[src/rtl/seed_random_2_deal_ctrl_pkg.sv]
// -----------------------------------------------------------------------------
// seed_random_2_deal_ctrl_pkg
// Shared definitions for the card-deal controller: default latency and deck
// size, FSM state encoding, requester ownership encoding and a small helper
// that classifies a datapath card value.
// -----------------------------------------------------------------------------
package seed_random_2_deal_ctrl_pkg;

    // Cycles from req_card_dp_o to a valid card on card_dp_i.
    localparam int CARD_LAT_DEF  = 2;
    // Cards that may be dealt before the deck counts as exhausted.
    localparam int DECK_SIZE_DEF = 52;
    localparam int CARD_W        = 8;
    localparam int DEALT_W       = 6;

    typedef enum logic [1:0] {
        ST_IDLE    = 2'd0,
        ST_REQ     = 2'd1,
        ST_WAIT    = 2'd2,
        ST_DELIVER = 2'd3
    } deal_state_e;

    typedef enum logic {
        OWN_P = 1'b0,
        OWN_D = 1'b1
    } owner_e;

    // A card value of 0 means the datapath produced nothing usable.
    function automatic logic is_bad_card(input logic [CARD_W-1:0] card);
        return (card == 8'd0);
    endfunction

endpackage

[src/rtl/seed_random_2_deal_ctrl_if.sv]
// -----------------------------------------------------------------------------
// seed_random_2_deal_ctrl_if
// Bundles the requester handshakes, the datapath card handshake and the
// status outputs of the deal controller.
//   master : player/dealer requesters + card datapath (drives requests, card)
//   slave  : the deal controller (drives acks, card, counters, flags)
// -----------------------------------------------------------------------------
interface seed_random_2_deal_ctrl_if;
    import seed_random_2_deal_ctrl_pkg::*;

    logic               req_p_i;
    logic               req_d_i;
    logic               new_deck_i;
    logic [CARD_W-1:0]  card_dp_i;
    logic               req_card_dp_o;
    logic               ack_p_o;
    logic               ack_d_o;
    logic [CARD_W-1:0]  card_o;
    logic [DEALT_W-1:0] cards_dealt_o;
    logic               deck_empty_o;
    logic               busy_o;
    logic               bad_card_o;

    modport master (
        output req_p_i, req_d_i, new_deck_i, card_dp_i,
        input  req_card_dp_o, ack_p_o, ack_d_o, card_o, cards_dealt_o,
               deck_empty_o, busy_o, bad_card_o
    );

    modport slave (
        input  req_p_i, req_d_i, new_deck_i, card_dp_i,
        output req_card_dp_o, ack_p_o, ack_d_o, card_o, cards_dealt_o,
               deck_empty_o, busy_o, bad_card_o
    );

endinterface

[src/rtl/seed_random_2_rr_arb.sv]
// -----------------------------------------------------------------------------
// seed_random_2_rr_arb
// Two-input round-robin arbiter. A lone requester always wins; on a tie the
// requester that was not granted last wins. The last-grant register resets to
// the dealer so the player wins the first tie.
//   clk_ctrl_i / rst_ctrl_i : clock, synchronous active-high reset
//   req_p / req_d           : player / dealer request levels
//   grant_en                : grant is actually taken this cycle
//   gnt_p / gnt_d           : one-hot (or zero) combinational grant
// -----------------------------------------------------------------------------
module seed_random_2_rr_arb (
    input  logic clk_ctrl_i,
    input  logic rst_ctrl_i,
    input  logic req_p,
    input  logic req_d,
    input  logic grant_en,
    output logic gnt_p,
    output logic gnt_d
);

    logic last_d_r;

    // Grant decision from the current requests and the last winner.
    always_comb begin
        gnt_p = 1'b0;
        gnt_d = 1'b0;
        if (req_p && req_d) begin
            if (last_d_r) begin
                gnt_p = 1'b1;
            end else begin
                gnt_d = 1'b1;
            end
        end else if (req_p) begin
            gnt_p = 1'b1;
        end else if (req_d) begin
            gnt_d = 1'b1;
        end else begin
            gnt_p = 1'b0;
            gnt_d = 1'b0;
        end
    end

    // Remember who won, only when the grant is consumed.
    always_ff @(posedge clk_ctrl_i) begin
        if (rst_ctrl_i) begin
            last_d_r <= 1'b1;
        end else if (grant_en && (gnt_p || gnt_d)) begin
            last_d_r <= gnt_d;
        end else begin
            last_d_r <= last_d_r;
        end
    end

endmodule

[src/rtl/seed_random_2_deal_ctrl.sv]
// -----------------------------------------------------------------------------
// seed_random_2_deal_ctrl
// Deals cards from a datapath to a player and a dealer. One request is
// granted at a time (round-robin), the datapath is pulsed once, the card is
// captured CARD_LAT cycles later and delivered with a one-cycle ack.
//   clk_ctrl_i / rst_ctrl_i : clock, synchronous active-high reset
//   deal_if (slave)         : requests, new-deck pulse, datapath card in;
//                             acks, card, dealt count, deck/busy/bad flags out
// All outputs are registered; their next values are decoded from the next
// state so they line up with the state they describe.
// -----------------------------------------------------------------------------
module seed_random_2_deal_ctrl
    import seed_random_2_deal_ctrl_pkg::*;
#(
    parameter int CARD_LAT  = CARD_LAT_DEF,
    parameter int DECK_SIZE = DECK_SIZE_DEF
) (
    input logic                      clk_ctrl_i,
    input logic                      rst_ctrl_i,
    seed_random_2_deal_ctrl_if.slave deal_if
);

    localparam int CNT_W = (CARD_LAT < 1) ? 1 : $clog2(CARD_LAT + 1);
    localparam logic [CNT_W-1:0]   CNT_LOAD  = CNT_W'(CARD_LAT);
    localparam logic [CNT_W-1:0]   CNT_ONE   = CNT_W'(1);
    localparam logic [DEALT_W-1:0] DECK_FULL = DEALT_W'(DECK_SIZE);

    deal_state_e        state_r, state_nxt_s;
    owner_e             owner_r, owner_nxt_s;
    logic [CNT_W-1:0]   cnt_r, cnt_nxt_s;
    logic               pending_r, pending_nxt_s;
    logic [DEALT_W-1:0] cards_dealt_r, cards_dealt_nxt_s;
    logic [CARD_W-1:0]  card_r, card_nxt_s;
    logic               bad_r, bad_nxt_s;
    logic               deck_empty_r, deck_empty_nxt_s;
    logic               busy_r, busy_nxt_s;
    logic               req_card_r, req_card_nxt_s;
    logic               ack_p_r, ack_p_nxt_s;
    logic               ack_d_r, ack_d_nxt_s;

    logic any_req_s;
    logic clear_s;
    logic take_s;
    logic capture_s;
    logic gnt_p_s;
    logic gnt_d_s;

    seed_random_2_rr_arb u_arb (
        .clk_ctrl_i (clk_ctrl_i),
        .rst_ctrl_i (rst_ctrl_i),
        .req_p      (deal_if.req_p_i),
        .req_d      (deal_if.req_d_i),
        .grant_en   (take_s),
        .gnt_p      (gnt_p_s),
        .gnt_d      (gnt_d_s)
    );

    // IDLE decisions: a new deck (pending or live) is served before any grant.
    always_comb begin
        any_req_s = deal_if.req_p_i | deal_if.req_d_i;
        clear_s   = 1'b0;
        take_s    = 1'b0;
        if (state_r == ST_IDLE) begin
            clear_s = pending_r | deal_if.new_deck_i;
            take_s  = ~clear_s & ~deck_empty_r & any_req_s;
        end else begin
            clear_s = 1'b0;
            take_s  = 1'b0;
        end
        capture_s = (state_r == ST_WAIT) && (cnt_r <= CNT_ONE);
    end

    // State register.
    always_ff @(posedge clk_ctrl_i) begin
        if (rst_ctrl_i) begin
            state_r <= ST_IDLE;
        end else begin
            state_r <= state_nxt_s;
        end
    end

    // Next-state logic.
    always_comb begin
        state_nxt_s = state_r;
        case (state_r)
            ST_IDLE: begin
                if (take_s) begin
                    state_nxt_s = ST_REQ;
                end else begin
                    state_nxt_s = ST_IDLE;
                end
            end
            ST_REQ:     state_nxt_s = ST_WAIT;
            ST_WAIT: begin
                if (capture_s) begin
                    state_nxt_s = ST_DELIVER;
                end else begin
                    state_nxt_s = ST_WAIT;
                end
            end
            ST_DELIVER: state_nxt_s = ST_IDLE;
            default:    state_nxt_s = ST_IDLE;
        endcase
    end

    // Next values of the datapath registers and registered outputs.
    always_comb begin
        owner_nxt_s = owner_r;
        if (take_s && gnt_d_s) begin
            owner_nxt_s = OWN_D;
        end else if (take_s && gnt_p_s) begin
            owner_nxt_s = OWN_P;
        end else begin
            owner_nxt_s = owner_r;
        end

        cnt_nxt_s = cnt_r;
        case (state_r)
            ST_REQ:  cnt_nxt_s = CNT_LOAD;
            ST_WAIT: begin
                if (cnt_r != {CNT_W{1'b0}}) begin
                    cnt_nxt_s = cnt_r - CNT_ONE;
                end else begin
                    cnt_nxt_s = {CNT_W{1'b0}};
                end
            end
            default: cnt_nxt_s = cnt_r;
        endcase

        // Pulses arriving mid-transaction collapse into one pending clear.
        pending_nxt_s = pending_r;
        if (clear_s) begin
            pending_nxt_s = 1'b0;
        end else if (deal_if.new_deck_i) begin
            pending_nxt_s = 1'b1;
        end else begin
            pending_nxt_s = pending_r;
        end

        // Count moves with the ack so both become visible in DELIVER.
        cards_dealt_nxt_s = cards_dealt_r;
        if (clear_s) begin
            cards_dealt_nxt_s = {DEALT_W{1'b0}};
        end else if (capture_s) begin
            cards_dealt_nxt_s = cards_dealt_r + 6'd1;
        end else begin
            cards_dealt_nxt_s = cards_dealt_r;
        end

        card_nxt_s = card_r;
        bad_nxt_s  = bad_r;
        if (capture_s) begin
            card_nxt_s = deal_if.card_dp_i;
            bad_nxt_s  = bad_r | is_bad_card(deal_if.card_dp_i);
        end else begin
            card_nxt_s = card_r;
            bad_nxt_s  = bad_r;
        end

        deck_empty_nxt_s = (cards_dealt_nxt_s == DECK_FULL);
        busy_nxt_s       = (state_nxt_s != ST_IDLE);
        req_card_nxt_s   = (state_nxt_s == ST_REQ);
        ack_p_nxt_s      = (state_nxt_s == ST_DELIVER) && (owner_nxt_s == OWN_P);
        ack_d_nxt_s      = (state_nxt_s == ST_DELIVER) && (owner_nxt_s == OWN_D);
    end

    // Datapath and output registers.
    always_ff @(posedge clk_ctrl_i) begin
        if (rst_ctrl_i) begin
            owner_r       <= OWN_P;
            cnt_r         <= {CNT_W{1'b0}};
            pending_r     <= 1'b0;
            cards_dealt_r <= {DEALT_W{1'b0}};
            card_r        <= 8'd0;
            bad_r         <= 1'b0;
            deck_empty_r  <= 1'b0;
            busy_r        <= 1'b0;
            req_card_r    <= 1'b0;
            ack_p_r       <= 1'b0;
            ack_d_r       <= 1'b0;
        end else begin
            owner_r       <= owner_nxt_s;
            cnt_r         <= cnt_nxt_s;
            pending_r     <= pending_nxt_s;
            cards_dealt_r <= cards_dealt_nxt_s;
            card_r        <= card_nxt_s;
            bad_r         <= bad_nxt_s;
            deck_empty_r  <= deck_empty_nxt_s;
            busy_r        <= busy_nxt_s;
            req_card_r    <= req_card_nxt_s;
            ack_p_r       <= ack_p_nxt_s;
            ack_d_r       <= ack_d_nxt_s;
        end
    end

    assign deal_if.req_card_dp_o = req_card_r;
    assign deal_if.ack_p_o       = ack_p_r;
    assign deal_if.ack_d_o       = ack_d_r;
    assign deal_if.card_o        = card_r;
    assign deal_if.cards_dealt_o = cards_dealt_r;
    assign deal_if.deck_empty_o  = deck_empty_r;
    assign deal_if.busy_o        = busy_r;
    assign deal_if.bad_card_o    = bad_r;

endmodule

[src/flat_wrapper.sv]
// flat-port wrapper written by rule: the top's interface ports become plain ports
module seed_random_2_deal_ctrl_flat import seed_random_2_deal_ctrl_pkg::*;
#(
    parameter int CARD_LAT  = CARD_LAT_DEF,
    parameter int DECK_SIZE = DECK_SIZE_DEF
)
  (clk_ctrl_i, rst_ctrl_i, deal_if_req_p_i, deal_if_req_d_i, deal_if_new_deck_i, deal_if_card_dp_i, deal_if_req_card_dp_o, deal_if_ack_p_o, deal_if_ack_d_o, deal_if_card_o, deal_if_cards_dealt_o, deal_if_deck_empty_o, deal_if_busy_o, deal_if_bad_card_o);
  seed_random_2_deal_ctrl_if deal_if_i ();
  input logic clk_ctrl_i;
  input logic rst_ctrl_i;
  input wire logic [$bits(deal_if_i.req_p_i)-1:0] deal_if_req_p_i;
  input wire logic [$bits(deal_if_i.req_d_i)-1:0] deal_if_req_d_i;
  input wire logic [$bits(deal_if_i.new_deck_i)-1:0] deal_if_new_deck_i;
  input wire logic [$bits(deal_if_i.card_dp_i)-1:0] deal_if_card_dp_i;
  output wire logic [$bits(deal_if_i.req_card_dp_o)-1:0] deal_if_req_card_dp_o;
  output wire logic [$bits(deal_if_i.ack_p_o)-1:0] deal_if_ack_p_o;
  output wire logic [$bits(deal_if_i.ack_d_o)-1:0] deal_if_ack_d_o;
  output wire logic [$bits(deal_if_i.card_o)-1:0] deal_if_card_o;
  output wire logic [$bits(deal_if_i.cards_dealt_o)-1:0] deal_if_cards_dealt_o;
  output wire logic [$bits(deal_if_i.deck_empty_o)-1:0] deal_if_deck_empty_o;
  output wire logic [$bits(deal_if_i.busy_o)-1:0] deal_if_busy_o;
  output wire logic [$bits(deal_if_i.bad_card_o)-1:0] deal_if_bad_card_o;
  assign deal_if_i.req_p_i = deal_if_req_p_i;
  assign deal_if_i.req_d_i = deal_if_req_d_i;
  assign deal_if_i.new_deck_i = deal_if_new_deck_i;
  assign deal_if_i.card_dp_i = deal_if_card_dp_i;
  assign deal_if_req_card_dp_o = deal_if_i.req_card_dp_o;
  assign deal_if_ack_p_o = deal_if_i.ack_p_o;
  assign deal_if_ack_d_o = deal_if_i.ack_d_o;
  assign deal_if_card_o = deal_if_i.card_o;
  assign deal_if_cards_dealt_o = deal_if_i.cards_dealt_o;
  assign deal_if_deck_empty_o = deal_if_i.deck_empty_o;
  assign deal_if_busy_o = deal_if_i.busy_o;
  assign deal_if_bad_card_o = deal_if_i.bad_card_o;
  seed_random_2_deal_ctrl #(.CARD_LAT(CARD_LAT), .DECK_SIZE(DECK_SIZE)) u_core (.clk_ctrl_i(clk_ctrl_i), .rst_ctrl_i(rst_ctrl_i), .deal_if(deal_if_i));
endmodule
[config.mk]
export PLATFORM = asap7
export DESIGN_NAME = seed_random_2_deal_ctrl_flat
export DESIGN_NICKNAME = d
export VERILOG_FILES = /design/src/rtl/seed_random_2_deal_ctrl_pkg.sv /design/src/rtl/seed_random_2_deal_ctrl_if.sv /design/src/rtl/seed_random_2_rr_arb.sv /design/src/rtl/seed_random_2_deal_ctrl.sv /design/src/flat_wrapper.sv
export SDC_FILE = /design/constraint.sdc
export NUM_CORES = 1
export LEC_CHECK = 0
export BUFFER_PORTS_ARGS = -buffer_cell BUFx2_ASAP7_75t_R
export CAP_MARGIN = 10
export CORE_AREA = 1 1 7.2 7.4
export CORNER = BC
export DETAILED_ROUTE_END_ITERATION = 10
export DIE_AREA = 0 0 8.2 8.4
export PLACE_DENSITY_LB_ADDON = 0.25
export SLEW_MARGIN = 20
export SYNTH_ARGS = -nofsm -noshare
export SYNTH_HDL_FRONTEND = slang
export SYNTH_SLANG_ARGS = --single-unit
[constraint.sdc]
# times in ps, capacitances in fF
create_clock -name clk_ctrl_i -period 208 [get_ports clk_ctrl_i]
set_input_delay 10.4 -clock clk_ctrl_i [delete_from_list [all_inputs] [get_ports clk_ctrl_i]]
set_output_delay 10.4 -clock clk_ctrl_i [all_outputs]
set_load 10 [all_outputs]
# ---- Yosys cells after proc, flatten, opt, wreduce, memory -nomap -nowiden
# Index checks and enable logic that the tools add are counted.
dict set report op_classes {
  add_sub_neg 2
  n_mul 0
  n_div 0
  order_cmp 1
  eq_ne 6
  shift 0
  mux 18
  bitwise_logic 8
  reduce_logical 14
}
# cell n
set ops {}
lappend ops {{1-bit two-way mux} 13}
lappend ops {{6-bit two-way mux} 2}
lappend ops {{8-bit zero test} 1}
lappend ops {{2-bit case mux with 4 select lines} 1}
lappend ops {{1-bit logical AND} 7}
lappend ops {{6-bit by 1-bit adder with 6-bit output (second input constant)} 1}
lappend ops {{2-bit == test (second input constant)} 3}
lappend ops {{6-bit == test (second input constant)} 1}
lappend ops {{2-bit nonzero test} 3}
lappend ops {{2-bit by 1-bit == test with 1-bit output (second input constant)} 2}
lappend ops {{2-bit case mux with 2 select lines} 1}
lappend ops {{1-bit NOT} 3}
lappend ops {{1-bit OR} 3}
lappend ops {{1-bit bitwise AND} 2}
lappend ops {{2-bit by 1-bit less-or-equal comparator with 1-bit output (second input constant)} 1}
lappend ops {{2-bit zero test} 1}
lappend ops {{2-bit two-way mux} 1}
lappend ops {{2-bit OR reduction} 1}
lappend ops {{2-bit by 1-bit subtractor with 2-bit output (second input constant)} 1}
lappend ops {{1-bit logical OR} 1}
dict set report word_totals {
  reg_bits 27
  latch_bits 0
  mem_bits_rw 0
  rom_bits 0
  input_bits 13
  out_inout_bits 20
  elab_cells 62
  mem_count 0
}

# ---- Depth between registers and ports, before layout
# Gate-level depths: netlist of the first run.
dict set report logic_depth {
  depth_word 10
  ltp_mapped 5
}

# ---- Hierarchy
# A second synthesis of the first run with hierarchy kept.
dict set report unflattened {
  cells_unflattened 134
  area_unflattened_um2 17.146
}
# mod instances cells_each area_per_inst_um2 seq_area_each_um2
set modules_own_cells {}
lappend modules_own_cells {seed_random_2_deal_ctrl 1 125 16.213 7.582}
lappend modules_own_cells {seed_random_2_rr_arb 1 9 0.933 0.292}

# ---- Least setup slack after synthesis of the first run
# No wires, ideal clock.
dict set report synth_path {
  kind {register to register}
  startpoint {register u_core.cards_dealt_r[0] (netlist: u_core.deal_if.cards_dealt_o[0])}
  endpoint {register u_core.deck_empty_r (netlist: u_core.deal_if.deck_empty_o)}
  t_arrival_ps 157.0
  required_ps 192.6
  slack_ps 35.6
  stages_incl_launch_ff 5
  n_path_buf 0
  period_less_slack_ps 172.4
  path_cell_list {DFFHQNx1 -> INVx1 -> OR3x1 -> AND5x1 -> AND4x1}
}
dict set report synth_between {
  elab_chain_cells 4
}
# item line
set synth_rtl {}
lappend synth_rtl {{from (decl)} seed_random_2_deal_ctrl.sv:32} ;# logic [DEALT_W-1:0] cards_dealt_r, cards_dealt_nxt_s;
lappend synth_rtl {{from (signal assigned)} seed_random_2_deal_ctrl.sv:173} ;# cards_dealt_r <= {DEALT_W{1'b0}};
lappend synth_rtl {{from (signal assigned)} seed_random_2_deal_ctrl.sv:185} ;# cards_dealt_r <= cards_dealt_nxt_s;
lappend synth_rtl {{6-bit by 1-bit adder with 6-bit output} seed_random_2_deal_ctrl.sv:145} ;# cards_dealt_nxt_s = cards_dealt_r + 6'd1;
lappend synth_rtl {{6-bit two-way mux *} seed_random_2_deal_ctrl.sv:144} ;# end else if (capture_s) begin
lappend synth_rtl {{6-bit two-way mux *} seed_random_2_deal_ctrl.sv:142} ;# if (clear_s) begin
lappend synth_rtl {{6-bit == test *} seed_random_2_deal_ctrl.sv:160} ;# deck_empty_nxt_s = (cards_dealt_nxt_s == DECK_FULL);
lappend synth_rtl {{to (signal assigned)} seed_random_2_deal_ctrl.sv:188} ;# deck_empty_r <= deck_empty_nxt_s;
lappend synth_rtl {{to (decl)} seed_random_2_deal_ctrl.sv:35} ;# logic deck_empty_r, deck_empty_nxt_s;
# Every way passes the cells marked *; elsewhere a longest branch is shown, timed or not.
# A chain may end at the register's enable or synchronous reset.

# ---- Worst setup path after layout of the first run
dict set report layout_path {
  startpoint {register u_core.state_r[1]}
  endpoint {register u_core.ack_p_r (netlist: u_core.deal_if.ack_p_o)}
}
dict set report layout_between {
  elab_chain_cells 7
  word_cells_on_any_way 16
  cone_classes {4 x eq/ne; 6 x mux; 1 x bitwise; 5 x reduce/logical}
}
# item line
set layout_rtl {}
lappend layout_rtl {{from (decl)} seed_random_2_deal_ctrl.sv:28} ;# deal_state_e state_r, state_nxt_s;
lappend layout_rtl {{from (signal assigned)} seed_random_2_deal_ctrl.sv:78} ;# state_r <= state_nxt_s;
lappend layout_rtl {{branches (longest 6 deep; another with 2-bit case mux with 4 select lines)} n/a}
lappend layout_rtl {{1-bit logical AND *} seed_random_2_deal_ctrl.sv:163} ;# ack_p_nxt_s = (state_nxt_s == ST_DELIVER) && (owner_nxt_s == OWN_P);
lappend layout_rtl {{to (signal assigned)} seed_random_2_deal_ctrl.sv:191} ;# ack_p_r <= ack_p_nxt_s;
lappend layout_rtl {{to (decl)} seed_random_2_deal_ctrl.sv:38} ;# logic ack_p_r, ack_p_nxt_s;
# Mark *: on every way between the ends.

==> results of run 1 <==
-- sequential cells by signal (all words and copies together) (netlist names) --
| register | flops |
|---|---|
| u_core.deal_if.card_o | 8 |
| u_core.deal_if.cards_dealt_o | 6 |
| u_core.cnt_r | 2 |
| u_core.state_r | 2 |
| u_core.deal_if.ack_d_o | 1 |
| u_core.deal_if.ack_p_o | 1 |
| u_core.deal_if.bad_card_o | 1 |
| u_core.deal_if.busy_o | 1 |
| u_core.deal_if.deck_empty_o | 1 |
| u_core.deal_if.req_card_dp_o | 1 |
| u_core.owner_r | 1 |
| u_core.pending_r | 1 |
| u_core.u_arb.last_d_r | 1 |
-- critical path, cell delays in order (launching register included) --
cell,delay (ps)
DFFHQNx1,66
AND2x4,20
AND4x2,31
AO32x2,28
AND4x2,26
-- per-stage QoR --
stage / total power, uW / instances
2_1_floorplan: 443 / 144
3_3_place_gp: 473 / 220
3_5_place_dp: 475 / 220
4_1_cts: 565 / 235
5_1_grt: 581 / 238
6_report: 565 / 238
-- path summary, 6_finish.rpt --
check                            startpoint                        end  slack [ps]  depth (start not counted)
setup / recovery          u_core.state_r[1]     u_core.deal_if.ack_p_o          28                          4
setup reg to reg          u_core.state_r[1]     u_core.deal_if.ack_p_o          28                          4
hold reg to reg   u_core.deal_if.bad_card_o  u_core.deal_if.bad_card_o          48                          2
hold / removal           deal_if_new_deck_i           u_core.pending_r           1                          3
-- metal layers --
layer	up-vias	share of wire (%)	track usage [%]
M6	0	0	0
M3	72	48	13.1
M1	584	-	-
M5	0	7.1	3.36
M4	27	5.1	1.62
M2	735	40	14.1
M7	-	0	0
-- power groups by stage --
stage | combinational [uW] | clock [uW] | sequential [uW]
after floorplan | 188 | 0 | 255
after global placement | 211 | 0 | 262
after detailed placement | 213 | 0 | 262
after CTS | 218 | 92.9 | 254
after global routing | 227 | 98.0 | 256
final | 219 | 91.9 | 254
-- layout by cell type (no fill, tap or decap), drive strengths merged --
cell type,n
AND2,7
AND3,5
AND4,5
AND5,1
AO21,10
AO221,1
AO31,1
AO32,1
AOI21,1
BUF,53
DFFHQN,27
INV,28
NAND2,6
NOR2,8
NOR3,2
OA21,7
OA211,11
OAI21,1
OR2,3
OR3,5
OR4,5
OR5,2
XNOR2,1
XOR2,1
-- cells by family (layout without fill, tap and decap cells) --
kind of cell / Yosys count / count (layout) / synth area share (%)
xor gates and xnor gates: 2 / 2 / 1.74
and+or+nand+nor: 49 / 49 / 26.3
AOI/OAI and AO/OA: 33 / 33 / 19.6
buffers and inverters: 33 / 81 / 9.64
DFF: 27 / 27 / 42.7
-- layout make-up --
type                            count  area share (%)
Clock buffer                        3           0.941
Timing Repair Buffer               50            15.9
Tap cell                           46            5.77
Clock inverter                      1           0.502
Multi-Input combinational cell     84            37.8
Inverter                           27            5.14
Sequential cell                    27            33.9
==> impl_metrics.env, run 1 <==
export IMPL_drt_pass1_iterations=2
export IMPL_synth_fp_nets=157
export IMPL_rsz0062_at_grt="false"
export IMPL_wl_um=351
export IMPL_vias=1418
export IMPL_combPwrFrac_pct=38.7
export IMPL_vias_per_cell=5.96
export IMPL_hold_violations=0
export IMPL_ios=33
export IMPL_hold_class="in -> reg"
export IMPL_endpoint_kind="flop"
export IMPL_cts_sinks=27
export IMPL_fin_skew_ps=3.91
export IMPL_hold_slack_ps=1.22
export IMPL_holdBufCountCts=11
export IMPL_fin_crit_ps=180
export IMPL_clock_latency_ps=39
export IMPL_seq_power_share_pct=45.0
export IMPL_place_area_um2=21.9
export IMPL_worst_pin_slew_ps=58.0
export IMPL_startpoint_type="flop"
export IMPL_fp_coreArea_um2=38.2
export IMPL_grt_pass1_wl_um=578
export IMPL_nFillCells=212
export IMPL_multiInputGateArea_um2=8.79
export IMPL_async_reset_ff_share_pct=0
export IMPL_syn2layout_area_growth_pct=26.0
export IMPL_synth_area_per_cell_um2=0.128
export IMPL_drive_gt1_share_pct=47.4
export IMPL_cts_tree="done"
export IMPL_drtAntennaViolNets=0
export IMPL_seqCellArea_um2=7.87
export IMPL_die_width_um=8.20
export IMPL_worstPathRequired_ps=238
export IMPL_synth_yosys_seq_area_share_pct=42.7
export IMPL_worst_slack_ps=27.8
export IMPL_htreeDepth=1
export IMPL_initial_core_util_pct=48.2
export IMPL_grt_pass1_vias=1338
export IMPL_setup_tns_final_ps=0
export IMPL_synth_seq_cells=27
export IMPL_dp_hpwl_um=261
export IMPL_yosysTopAreaCell="DFFHQNx1"
export IMPL_path_max_fanout=8
export IMPL_cts_inserted_buffers=3
export IMPL_critPathKind="reg -> reg"
export IMPL_die_h_um=8.40
export IMPL_status="complete, no violations"
export IMPL_rows=23
export IMPL_synth_most_common_cell="DFFHQNx1"
export IMPL_synth_cell_type_count=30
export IMPL_synthTopCellsByCount="DFFHQNx1 (27), INVx1 (26), OA211x2 (11)"
export IMPL_routedWlPerCell_um=1.47
export IMPL_wl_m4_um=18
export IMPL_cts_buffer_depth=2
export IMPL_post_route_util_pct=60.8
export IMPL_synthFlopType="DFFHQNx1"
export IMPL_clk_pin_slew_worst_paths_ps=37
export IMPL_yosysTopAreaCellShare_pct=42.7
export IMPL_place_congestion=0.480
export IMPL_die_area_um2=68.9
export IMPL_post_cts_setup_buffer_count=0
export IMPL_leakagePower_uw=0.0144
export IMPL_grt_max_degree=18
export IMPL_grt_overflow_total=0
export IMPL_fin_area_um2=23.2
export IMPL_swShare_pct=38.2
export IMPL_wl_m2_um=139
export IMPL_max_freq_mhz=5550
export IMPL_fin_crit_sh_pct=86.6
export IMPL_intPower_uw=349
export IMPL_setup_violations=0
export IMPL_port_buffers=32
export IMPL_switching_power_uw=216
export IMPL_power_share_clock_pct=16.3
export IMPL_cts_resized=0
export IMPL_syn_area_um2=18.4
export IMPL_clock_root_buffer="BUFx2"
export IMPL_yosys_top_cells_area="DFFHQNx1 (43%), OA211x2 (7.0%), INVx1 (6.2%), AO21x1 (4.7%), OA21x2 (3.9%)"
export IMPL_slew_headroom_pct=81.9
export IMPL_syn_inst=144
export IMPL_grt_usage_pct=6.57
export IMPL_p_per_area_nw_per_um2=24300
export IMPL_maxCapViolCount=0
export IMPL_pre_cts_slack_ps=31.0
export IMPL_m3_length_um=167
export IMPL_drc_errors=0
export IMPL_ys_warn_count=1
export IMPL_slew_viol_final=0
export IMPL_drtIter0Drc=53
export IMPL_num_antenna_cells=0
export IMPL_critPathArrivalTime_ps=211
export IMPL_finalNetCount=206
export IMPL_irDropWorstVdd_mv=6.19
Power figures use the tool's default switching activity.
==> inputs of run 2 (changes only) <==
--- a/config.mk
+++ b/config.mk
@@ -11,7 +11,7 @@
 export CORNER = BC
 export DETAILED_ROUTE_END_ITERATION = 10
 export DIE_AREA = 0 0 8.2 8.4
-export PLACE_DENSITY_LB_ADDON = 0.25
+export PLACE_DENSITY = 0.74
 export SLEW_MARGIN = 20
 export SYNTH_ARGS = -nofsm -noshare
 export SYNTH_HDL_FRONTEND = slang
==> run 2 against run 1 <==
Clock skew shrank 0.56 ps; clock power grew 59%; critical path type unchanged; worst hold slack gained 0.31 ps; cell count shrank 1.3%; count of clock-buffer cells in the layout grew 1; largest cell class unchanged.
==> impl_metrics.env, run 2 (synthesized netlist as in run 1, its figures left out) <==
export IMPL_status="complete, no violations"
export IMPL_htreeDepth=1
export IMPL_clock_latency_ps=38
export IMPL_path_max_fanout=13
export IMPL_syn2layout_area_growth_pct=26.5
export IMPL_drive_gt1_share_pct=46.6
export IMPL_initial_core_util_pct=48.2
export IMPL_max_freq_mhz=5580
export IMPL_vias=1395
export IMPL_cts_buffer_depth=2
export IMPL_combPwrFrac_pct=35.0
export IMPL_cts_tree="done"
export IMPL_finalNetCount=203
export IMPL_power_share_clock_pct=23.7
export IMPL_intPower_uw=406
export IMPL_cts_resized=0
export IMPL_seq_power_share_pct=41.3
export IMPL_swShare_pct=34.2
export IMPL_grt_overflow_total=0
export IMPL_critPathArrivalTime_ps=208
export IMPL_fin_crit_ps=179
export IMPL_drtIter0Drc=33
export IMPL_top_usage_layer="M3"
export IMPL_fin_crit_sh_pct=86.2
export IMPL_hold_violations=0
export IMPL_drt_pass1_iterations=2
export IMPL_slew_viol_final=0
export IMPL_rows=23
export IMPL_cts_inserted_buffers=3
export IMPL_endpoint_kind="flop"
export IMPL_switching_power_uw=211
export IMPL_wl_um=349
export IMPL_dp_hpwl_um=266
export IMPL_die_width_um=8.20
export IMPL_grt_max_degree=17
export IMPL_layout_commonest_cell="BUFx2"
export IMPL_grt_pass1_wl_um=571
export IMPL_cts_sinks=27
export IMPL_leakagePower_uw=0.0146
export IMPL_routedWlPerCell_um=1.49
export IMPL_die_h_um=8.40
export IMPL_m3_length_um=168
export IMPL_grt_usage_pct=6.48
export IMPL_num_antenna_cells=0
export IMPL_drc_errors=0
export IMPL_stdcell_count=235
export IMPL_irDropWorstVdd_mv=6.82
export IMPL_setup_tns_final_ps=0
export IMPL_post_cts_setup_buffer_count=0
export IMPL_gr_usage_m4_pct=2.58
export IMPL_vias_per_cell=5.94
export IMPL_clock_root_buffer="BUFx2"
export IMPL_setup_violations=0
export IMPL_fin_skew_ps=3.35
export IMPL_p_per_area_nw_per_um2=26400
export IMPL_dp_cells=219
export IMPL_grt_pass1_vias=1360
export IMPL_port_buffers=32
export IMPL_ios=33
export IMPL_wl_m4_um=30
export IMPL_most_common_layout_cells="BUFx2 (47), DFFHQNx1 (27), INVx1 (26)"
export IMPL_hold_class="in -> reg"
export IMPL_grt_use_m2_pct=13.2
export IMPL_holdBufCountCts=12
export IMPL_rsz0062_at_grt="false"
export IMPL_clk_pin_slew_worst_paths_ps=35
export IMPL_largest_register_ffs=8
export IMPL_slew_headroom_pct=81.6
export IMPL_critPathKind="reg -> reg"
export IMPL_wl_m2_um=126
export IMPL_startpoint_type="flop"
export IMPL_die_area_um2=68.9
export IMPL_drtAntennaViolNets=0
export IMPL_worst_pin_slew_ps=59.0
export IMPL_worstPathRequired_ps=236
export IMPL_maxCapViolCount=0
export IMPL_grtUsagem3_pct=13.3
export IMPL_place_congestion=0.478
export IMPL_fp_coreArea_um2=38.2
==> run 2: cell types whose count changed in the layout (fill, tap and decap cells not counted), sizes merged <==
cell | before | now
BUF | 53 | 51
INV | 28 | 27
==> run 2: layout make-up <==
class,count,area (um2)
Fill cell,211,14.9
Multi-Input combinational cell,84,8.79
Sequential cell,27,7.87
Timing Repair Buffer,47,3.47
Tap cell,46,1.34
Inverter,27,1.20
Clock buffer,4,0.656
==> run 2: path summary, 6_finish.rpt <==
kind	startpoint	end	slack [ps]	cells past startpoint
max	u_core.state_r[0]	u_core.deal_if.deck_empty_o	29	4
min	deal_if_new_deck_i	u_core.pending_r	2	3
max reg2reg	u_core.state_r[0]	u_core.deal_if.deck_empty_o	29	4
min reg2reg	u_core.deal_if.bad_card_o	u_core.deal_if.bad_card_o	47	2
==> run 2: routing by layer <==
metal | vias to the layer above | share of wire [%]
M2 | 704 | 36
M1 | 578 | -
M3 | 81 | 48
M6 | 0 | 0
M7 | - | 0
M4 | 32 | 8.6
M5 | 0 | 6.6
==> run 2: through the flow <==
step | util [%] | setup WS, ps | hold slack, ps | power (uW) | cell area (um2)
3_5_place_dp | 57.0 | 28.8 | 31.5 | 473 | 21.8
3_3_place_gp | 57.0 | 31.9 | 31.2 | 471 | 21.8
5_1_grt | 61.0 | 24.3 | 0.0430 | 632 | 23.3
6_report | 61.0 | 28.8 | 1.53 | 617 | 23.3
4_1_cts | 61.0 | 29.7 | 1.19 | 619 | 23.3
2_1_floorplan | - | 35.6 | 16.0 | 443 | 18.4
==> run 2: worst max-delay path, stage by stage (launching register included) <==
cell	delay [ps]
DFFHQNx1	64
AND2x2	34
AO31x2	20
AND4x2	27
AND4x1	23
==> run 2: power by group through the flow <==
| stage | registers, uW | clock network (uW) | logic (uW) |
|---|---|---|---|
| global placement | 262 | 0 | 209 |
| CTS | 254 | 148 | 216 |
| finish | 254 | 146 | 216 |
| floorplan | 255 | 0 | 188 |
| detailed placement | 262 | 0 | 211 |
| global route | 256 | 152 | 224 |
